## config.mk

```make
export PLATFORM = ihp-sg13g2
export DESIGN_NAME = rr_arbiter4_v
export DESIGN_NICKNAME = d
export VERILOG_FILES = /design/src/rtl/rr_arbiter4_v_pkg.sv /design/src/rtl/rr_arbiter4_v_pick4.sv /design/src/rtl/rr_arbiter4_v.sv
export SDC_FILE = /design/constraint.sdc
export NUM_CORES = 1
export LEC_CHECK = 0
export ABC_AREA = 1
export BUFFER_PORTS_ARGS = -buffer_cell sg13g2_buf_2
export CAP_MARGIN = 5
export CORE_MARGIN = 25
export CORE_UTILIZATION = 45
export CTS_CLUSTER_DIAMETER = 60
export CTS_CLUSTER_SIZE = 6
export DETAILED_ROUTE_END_ITERATION = 16
export GPL_TIMING_DRIVEN = 0
export PLACE_DENSITY = 0.64
export SYNTH_ARGS = -nofsm -noshare
export SYNTH_HDL_FRONTEND = slang
export SYNTH_SLANG_ARGS = --single-unit
```

## constraint.sdc

```tcl
create_clock -name i_clk -period 1.6 [get_ports i_clk]
set_input_delay 0.4 -clock i_clk [delete_from_list [all_inputs] [get_ports i_clk]]
set_output_delay 0.4 -clock i_clk [all_outputs]
set_load 0.05 [all_outputs]
```

## src/rtl/rr_arbiter4_v_pkg.sv

```systemverilog
// Shared constants, state encoding and output bundle for the 4-way round-robin arbiter.
package rr_arbiter4_v_pkg;

  localparam int N_REQ = 4;
  localparam int IDX_W = 2;

  typedef enum logic {
    ST_IDLE  = 1'b0,
    ST_GRANT = 1'b1
  } state_t;

  // Registered output bundle; everything the arbiter drives except o_any_req.
  typedef struct packed {
    logic [N_REQ-1:0] gnt;
    logic [IDX_W-1:0] id;
    logic             busy;
    logic             timeout;
  } gnt_s;

endpackage

```

## src/rtl/rr_arbiter4_v_pick4.sv

```systemverilog
// Rotating-priority picker: first set request at or after ptr, wrapping mod N_REQ.
// Also holds the OR4 reduction cell that produces the any-request flag.
module or4_v (
  input  logic [3:0] a,
  output logic       y
);
  assign y = |a;
endmodule

module rr_pick4_v
  import rr_arbiter4_v_pkg::*;
(
  input  logic [N_REQ-1:0] req,
  input  logic [IDX_W-1:0] ptr,
  output logic [N_REQ-1:0] pick,
  output logic [IDX_W-1:0] pick_id,
  output logic             valid
);

  logic             found;
  logic [IDX_W-1:0] idx;

  or4_v u_or4 (.a(req), .y(valid));

  // Walk ptr, ptr+1, ... with natural 2-bit wrap; first hit wins.
  always_comb begin
    pick    = '0;
    pick_id = '0;
    found   = 1'b0;
    idx     = '0;
    for (int i = 0; i < N_REQ; i++) begin
      idx = ptr + IDX_W'(i);
      if (!found && req[idx]) begin
        found      = 1'b1;
        pick[idx]  = 1'b1;
        pick_id    = idx;
      end
    end
  end

endmodule

```

## src/rtl/rr_arbiter4_v.sv

```systemverilog
// Four-client round-robin arbiter with registered one-hot grant held until release,
// owner request drop, or the hold limit forces a handover through one idle cycle.
module rr_arbiter4_v
  import rr_arbiter4_v_pkg::*;
#(
  parameter int MAX_HOLD = 8,
  parameter int CNT_W    = 4
) (
  input  logic             i_clk,
  input  logic             i_rst_n,
  input  logic [N_REQ-1:0] i_req,
  input  logic             i_release,
  output logic [N_REQ-1:0] o_gnt,
  output logic [IDX_W-1:0] o_gnt_id,
  output logic             o_busy,
  output logic             o_any_req,
  output logic             o_timeout
);

  localparam logic [CNT_W-1:0] HOLD_LIM = CNT_W'(MAX_HOLD);
  localparam logic             HOLD_EN  = (MAX_HOLD != 0);

  if ((2 ** CNT_W) <= MAX_HOLD) begin : g_bad_cnt_w
    $error("CNT_W too narrow for MAX_HOLD");
  end

  state_t           state_q, state_d;
  logic [IDX_W-1:0] ptr_q, ptr_d;
  logic [CNT_W-1:0] cnt_q, cnt_d;
  gnt_s             out_q, out_d;

  logic [N_REQ-1:0] pick;
  logic [IDX_W-1:0] pick_id;
  logic             pick_vld;
  logic             rel, lim;

  rr_pick4_v u_pick (
    .req     (i_req),
    .ptr     (ptr_q),
    .pick    (pick),
    .pick_id (pick_id),
    .valid   (pick_vld)
  );

  assign o_any_req = pick_vld;
  assign o_gnt     = out_q.gnt;
  assign o_gnt_id  = out_q.id;
  assign o_busy    = out_q.busy;
  assign o_timeout = out_q.timeout;

  always_ff @(posedge i_clk or negedge i_rst_n) begin
    if (!i_rst_n) begin
      state_q <= ST_IDLE;
      ptr_q   <= '0;
      cnt_q   <= '0;
      out_q   <= '0;
    end else begin
      state_q <= state_d;
      ptr_q   <= ptr_d;
      cnt_q   <= cnt_d;
      out_q   <= out_d;
    end
  end

  always_comb begin
    state_d       = state_q;
    ptr_d         = ptr_q;
    cnt_d         = cnt_q;
    out_d         = out_q;
    out_d.timeout = 1'b0;
    // Release outranks the hold limit, so a coincident limit never pulses timeout.
    rel           = i_release | ~i_req[out_q.id];
    lim           = HOLD_EN && (cnt_q == HOLD_LIM);
    case (state_q)
      ST_IDLE: begin
        if (pick_vld) begin
          state_d    = ST_GRANT;
          out_d.gnt  = pick;
          out_d.id   = pick_id;
          out_d.busy = 1'b1;
          cnt_d      = CNT_W'(1);
        end
      end
      ST_GRANT: begin
        if (rel || lim) begin
          state_d       = ST_IDLE;
          out_d.gnt     = '0;
          out_d.busy    = 1'b0;
          out_d.timeout = ~rel;
          ptr_d         = out_q.id + IDX_W'(1);
        end else if (cnt_q != '1) begin
          // Limit case exits above, so only the unlimited mode needs saturation here.
          cnt_d = cnt_q + CNT_W'(1);
        end
      end
      default: state_d = ST_IDLE;
    endcase
  end

endmodule

```

==> results.json, run 1 <==
{
  "synth.yosys.seq_area_share_pct": 36.6,
  "end_kind": "flip-flop",
  "synth_compound_area_share_pct": 7.04,
  "drive_gt1_share_pct": 24.9,
  "period_share_pct": 86.0,
  "ys_ff_latch": 15,
  "root_buffer": "buf_2",
  "coreArea_um2": 4260,
  "final_cell_mix": "nand2_1, nand3_1, buf_2",
  "grt_pass1_vias": 1093,
  "drtAntennaViolNets": 0,
  "worstSetupPathType": "flip-flop to flip-flop",
  "max_cap_viol_count": 0,
  "fp.dieH_um": 117,
  "combPwrFrac_pct": 54.6,
  "antenna_found_initial": 0,
  "cts_inserted_buffers": 5,
  "io_pins": 16,
  "slowest_stage": "dfrbpq_1",
  "netlist.area_leader.share_pct": 36.6,
  "start_util_pct": 47.2,
  "status": "finished, final reports clean",
  "tns_ps": 0,
  "die_w_um": 117,
  "syn_area_um2": 2010,
  "hp-class": "flip-flop to flip-flop",
  "final_common_cell": "nand2_1",
  "cts.sinks": 15,
  "n_antenna_cell": 0,
  "io_buffers": 15,
  "nets": 193,
  "p_sw_uw": 896,
  "syn2layout_area_growth_pct": 11.5,
  "metal4RoutedLength_um": 44,
  "top_layer": "Metal4",
  "drtPass1Iterations": 4,
  "grt_pass1_wl_um": 6370,
  "fin_worst_skew_ps": 12.7,
  "synth-simple-area-share_pct": 43.7,
  "die_area_um2": 13700,
  "synthXorXnorAreaFrac_pct": 1.44,
  "htree_levels": 2,
  "drv_fanout": 0,
  "path_cells": "buf_16, buf_1, xor2_1, nand2_2, nand2_2, nand3_1, nand3_1, nand3_1, nand2_1",
  "crit_fanout": 8,
  "synthTopCellsByArea": "dfrbpq_1, nand2_1, nand3_1",
  "start_kind": "flip-flop",
  "max_freq_ghz": 0.726,
  "ir_worst_vdd_mv": 15.0,
  "yosysWarnings": 1,
  "drt-metal2-wl_um": 1890,
  "wl_per_cell_um": 20.6,
  "postCtsSetupBuffers": 0,
  "relSlewSlack_pct": 90.8,
  "yosysUniqueCellTypes": 22,
  "drt_iter0_drc": 58,
  "final_hold_viol_count": 0,
  "drv_slew": 0,
  "multiInputGateArea_um2": 1050,
  "synthMuxAreaShare_pct": 0,
  "cts.path.max_buffers": 2,
  "min_period_ps": 1380,
  "wl_metal3_um": 1880,
  "synth_nets": 165,
  "final-seq-area_um2": 735,
  "critPathArrivalTime_ps": 1440,
  "grt_usage_pct": 4.10,
  "rows": 17,
  "place_congestion": 0.503,
  "place_area_um2": 2190,
  "vias_per_cell": 5.85,
  "final_cell_area_um2": 2240,
  "power.internal_uw": 1240,
  "syn-mean-instance-area_um2": 12.7,
  "synthCells": 158,
  "yosysTopAreaCell": "dfrbpq_1",
  "gr-total-overflow": 0,
  "finalSetupViolCount": 0,
  "ctsHoldBuffers": 0,
  "clockPowerShare_pct": 7.2,
  "drc": 0,
  "path_clk_slew_ps": 60,
  "fin_util_pct": 52.6,
  "synth_comb_area_leader": "simple AND/OR/NAND/NOR gates",
  "hpwl_um": 3060,
  "cts_resized": 0,
  "n_fill_cell": 269,
  "clkLatencyLatePin_ps": 190,
  "crit_required_ps": 1670,
  "switching_share_pct": 41.9,
  "power_density_nw_per_um2": 953,
  "max_stage_delay_ps": 270,
  "finalWirelength_um": 3820,
  "grt_max_degree": 9,
  "cts_tree": "done",
  "vias": 1083,
  "rsz0062_at_grt": "false",
  "cpMostUsedCell": "nand3_1",
  "taps": 0,
  "leakage_uw": 0.134,
  "worst_pin_slew_ps": 231,
  "p_seq_share_pct": 38.2
}
==> per-stage QoR <==
step	hold slack, ps	cells	total power [uW]	setup slack (ps)
detailed placement	293	179	1990	151
CTS	307	185	2140	220
global placement	287	173	1940	279
floorplan	276	158	1710	84.8
global route	323	185	2300	79.6
finish	305	185	2130	223
==> critical path: cells and delay by family, from the launching register on <==
kind	cells	cell delay, ps
buffers and inverters	2	290
flip-flops	1	270
AND/OR/NAND/NOR	6	500
XOR/XNOR	1	190
==> state kept, by name (all words and copies together), names as in the netlist <==
register and count:
state_q 1, o_timeout 1, o_gnt_id 2, ptr_q 2, cnt_q 4, o_gnt 4
o_busy 1
==> power groups by stage <==
stage	logic [uW]	clock network, uW	registers, uW
after floorplan	776	0	937
after global placement	1120	0	820
after detailed placement	1160	0	824
after CTS	1170	153	818
after global routing	1310	166	831
final	1170	154	816
==> final timing paths <==
kind / slack (ps) / end / cells past startpoint / startpoint
worst min-delay path: 300 / o_gnt[1]$_DFFE_PN0P_ / 2 / o_gnt[1]$_DFFE_PN0P_
worst max-delay path: 220 / o_gnt[3]$_DFFE_PN0P_ / 9 / ptr_q[0]$_DFFE_PN0P_
min in group asynchronous: 610 / o_gnt_id[1]$_DFFE_PN0P_ / 2 / i_rst_n
worst max register to register: 220 / o_gnt[3]$_DFFE_PN0P_ / 9 / ptr_q[0]$_DFFE_PN0P_
max in group asynchronous: 930 / cnt_q[0]$_DFFE_PN0P_ / 2 / i_rst_n
worst min register to register: 300 / o_gnt[1]$_DFFE_PN0P_ / 2 / o_gnt[1]$_DFFE_PN0P_
==> cell usage after synthesis <==
library cell and instances:
nand2_1 44, nand3_1 23, dfrbpq_1 15, inv_1 13, nand2_2 13, nor2_1 11, a21oi_1 7, o21ai_1 6
nor3_1 5, inv_2 4, buf_8 3, nor2_2 3, nor2b_1 2, a21o_1 1, a22oi_1 1, buf_16 1
inv_4 1, nand2b_1 1, nand4_1 1, nor2b_2 1, xnor2_1 1, xor2_1 1
==> area by class of cell <==
| class | instances | share of cell area [%] |
|---|---|---|
| multi-input cells | 121 | 46.8 |
| clock inverters | 1 | 0.243 |
| clock buffers | 5 | 2.02 |
| plain buffers | 4 | 5.18 |
| repair buffers | 21 | 8.02 |
| inverters | 18 | 4.94 |
| flip-flops and latches | 15 | 32.8 |
==> metal layers <==
layer / up-vias / track usage [%]
Metal5: - / 0
Metal4: 0 / 0
Metal3: 16 / 7.04
Metal2: 497 / 9.61
Metal1: 570 / -
==> logic make-up (layout without fill, tap and decap cells) <==
group	Yosys count	in the layout
simple gates	104	104
buf+inv	22	49
xor+xnor	2	2
compound gates	15	15
flops	15	15
No activity file was read; power rests on OpenSTA's default activity.
==> run 2, diff against run 1 <==
--- a/config.mk
+++ b/config.mk
@@ -10,6 +10,7 @@
 export CAP_MARGIN = 5
 export CORE_MARGIN = 25
 export CORE_UTILIZATION = 45
+export CTS_BUF_LIST = sg13g2_buf_8
 export CTS_CLUSTER_DIAMETER = 60
 export CTS_CLUSTER_SIZE = 6
 export DETAILED_ROUTE_END_ITERATION = 16
==> results.json, run 2 (same netlist as run 1, synthesis figures left out) <==
{
  "startpoint": "ptr_q[0]$_DFFE_PN0P_",
  "power_density_nw_per_um2": 1010,
  "fin_worst_skew_ps": 2.51,
  "start_util_pct": 47.2,
  "ir_worst_vdd_mv": 15.1,
  "hold_depth": 2,
  "grt_use_metal3_pct": 7.04,
  "vias_per_cell": 5.94,
  "rsz0062_at_grt": "false",
  "hp-class": "flip-flop to flip-flop",
  "cts_tree": "done",
  "coreArea_um2": 4260,
  "crit_required_ps": 1620,
  "drtAntennaViolNets": 0,
  "worst_pin_slew_ps": 228,
  "crit_fanout": 8,
  "root_buffer": "buf_8",
  "path_delay_family": "simple AND/OR/NAND/NOR gates",
  "grt_usage_pct": 4.12,
  "cts_inserted_buffers": 5,
  "fp.dieH_um": 117,
  "clkLatencyLatePin_ps": 140,
  "timing.rr.start": "ptr_q[0]$_DFFE_PN0P_",
  "die_area_um2": 13700,
  "taps": 0,
  "wl_per_cell_um": 20.5,
  "drt_iter0_drc": 54,
  "max_freq_ghz": 0.732,
  "critPathArrivalTime_ps": 1390,
  "metal4_usage_pct": 0,
  "final_cell_mix": "nand2_1, nand3_1, dfrbpq_1, buf_2, inv_1",
  "timing.hold.ws_ps": 296,
  "gr-total-overflow": 0,
  "reg2reg_slack_ps": 230,
  "stdcell_count": 185,
  "drv_slew": 0,
  "antenna_found_initial": 0,
  "status": "finished, final reports clean",
  "ctsHoldBuffers": 0,
  "drive_gt1_share_pct": 24.9,
  "r2r_cells": 11,
  "grt-busiest-layer": "Metal2",
  "grt_pass1_vias": 1106,
  "reg2reg_to": "o_gnt[0]$_DFFE_PN0P_",
  "finalWirelength_um": 3790,
  "final_common_cell": "nand2_1",
  "vias": 1099,
  "relSlewSlack_pct": 90.9,
  "place_inst": 179,
  "io_buffers": 15,
  "nets": 193,
  "period_share_pct": 85.4,
  "tns_ps": 0,
  "rows": 17,
  "start_kind": "flip-flop",
  "io_pins": 16,
  "htree_levels": 2,
  "drtPass1Iterations": 4,
  "max_cap_viol_count": 0,
  "path_clk_slew_ps": 20,
  "grt_max_degree": 9,
  "max_stage_delay_ps": 260,
  "slowest_stage": "dfrbpq_1",
  "drc": 0,
  "die_w_um": 117,
  "drv_fanout": 0,
  "syn2layout_area_growth_pct": 15.1,
  "worstSetupPathType": "flip-flop to flip-flop",
  "min_period_ps": 1370,
  "metal2_usage_pct": 9.71,
  "path_cells": "buf_16, buf_1, xor2_1, nand2_2, nand2_2, inv_2, nor3_1, nor2_1, nand2_1, nand2_1, nand2_1",
  "grt_pass1_wl_um": 6420,
  "final_hold_viol_count": 0,
  "cpMostUsedCell": "nand2_1",
  "leakage_uw": 0.132,
  "end_kind": "flip-flop",
  "hpwl_um": 3060,
  "cts_resized": 0,
  "n_antenna_cell": 0,
  "place_congestion": 0.503,
  "cts.sinks": 15,
  "hold_path_end": "o_gnt[1]$_DFFE_PN0P_",
  "min_from": "o_gnt[1]$_DFFE_PN0P_",
  "cts.path.max_buffers": 2,
  "postCtsSetupBuffers": 0,
  "worst-path-buf-inv": 3,
  "finalSetupViolCount": 0
}
run 2: tightest hold or removal path: cells and delay by family, from the launching register on:
family / cells / cell delay (ps)
DFF: 1 / 180
and+or+nand+nor: 2 / 80
run 2: worst max path at each step:
stage	endpoint	slack, ps	cells after the start
floorplan	cnt_q[1]$_DFFE_PN0P_	80	9
global placement	cnt_q[3]$_DFFE_PN0P_	280	10
finish	o_gnt[0]$_DFFE_PN0P_	230	11
CTS	o_gnt[0]$_DFFE_PN0P_	230	11
global route	o_gnt[3]$_DFFE_PN0P_	90	10
detailed placement	o_gnt[1]$_DFFE_PN0P_	150	11
run 2: per-stage QoR:
| stage | total power (uW) | setup slack, ps | util [%] | cell area [um2] |
|---|---|---|---|---|
| after global placement | 1940 | 279 | 50.4 | 2150 |
| after CTS | 2330 | 230 | 54.3 | 2310 |
| after floorplan | 1710 | 84.8 | - | 2010 |
| after global routing | 2500 | 94.9 | 54.3 | 2310 |
| final | 2330 | 233 | 54.3 | 2310 |
| after detailed placement | 1990 | 151 | 51.4 | 2190 |
run 2: final cells by class:
cell class,instances,area (um2)
Buffer,4,116
Clock inverter,1,5.44
Clock buffer,5,118
Multi-Input combinational cell,121,1050
Timing Repair Buffer,21,180
Inverter,18,111
Fill cell,264,1940
Sequential cell,15,735
run 2: power by group:
| group | switching, uW | internal (uW) |
|---|---|---|
| clock | 108 | 231 |
| sequential | 86.3 | 734 |
| combinational | 724 | 446 |
run 2: routing by layer:
layer / vias to the layer above / routed length, um
Metal2: 509 / 1810
Metal4: 0 / 79
Metal1: 569 / -
Metal3: 21 / 1900
Metal5: - / 0
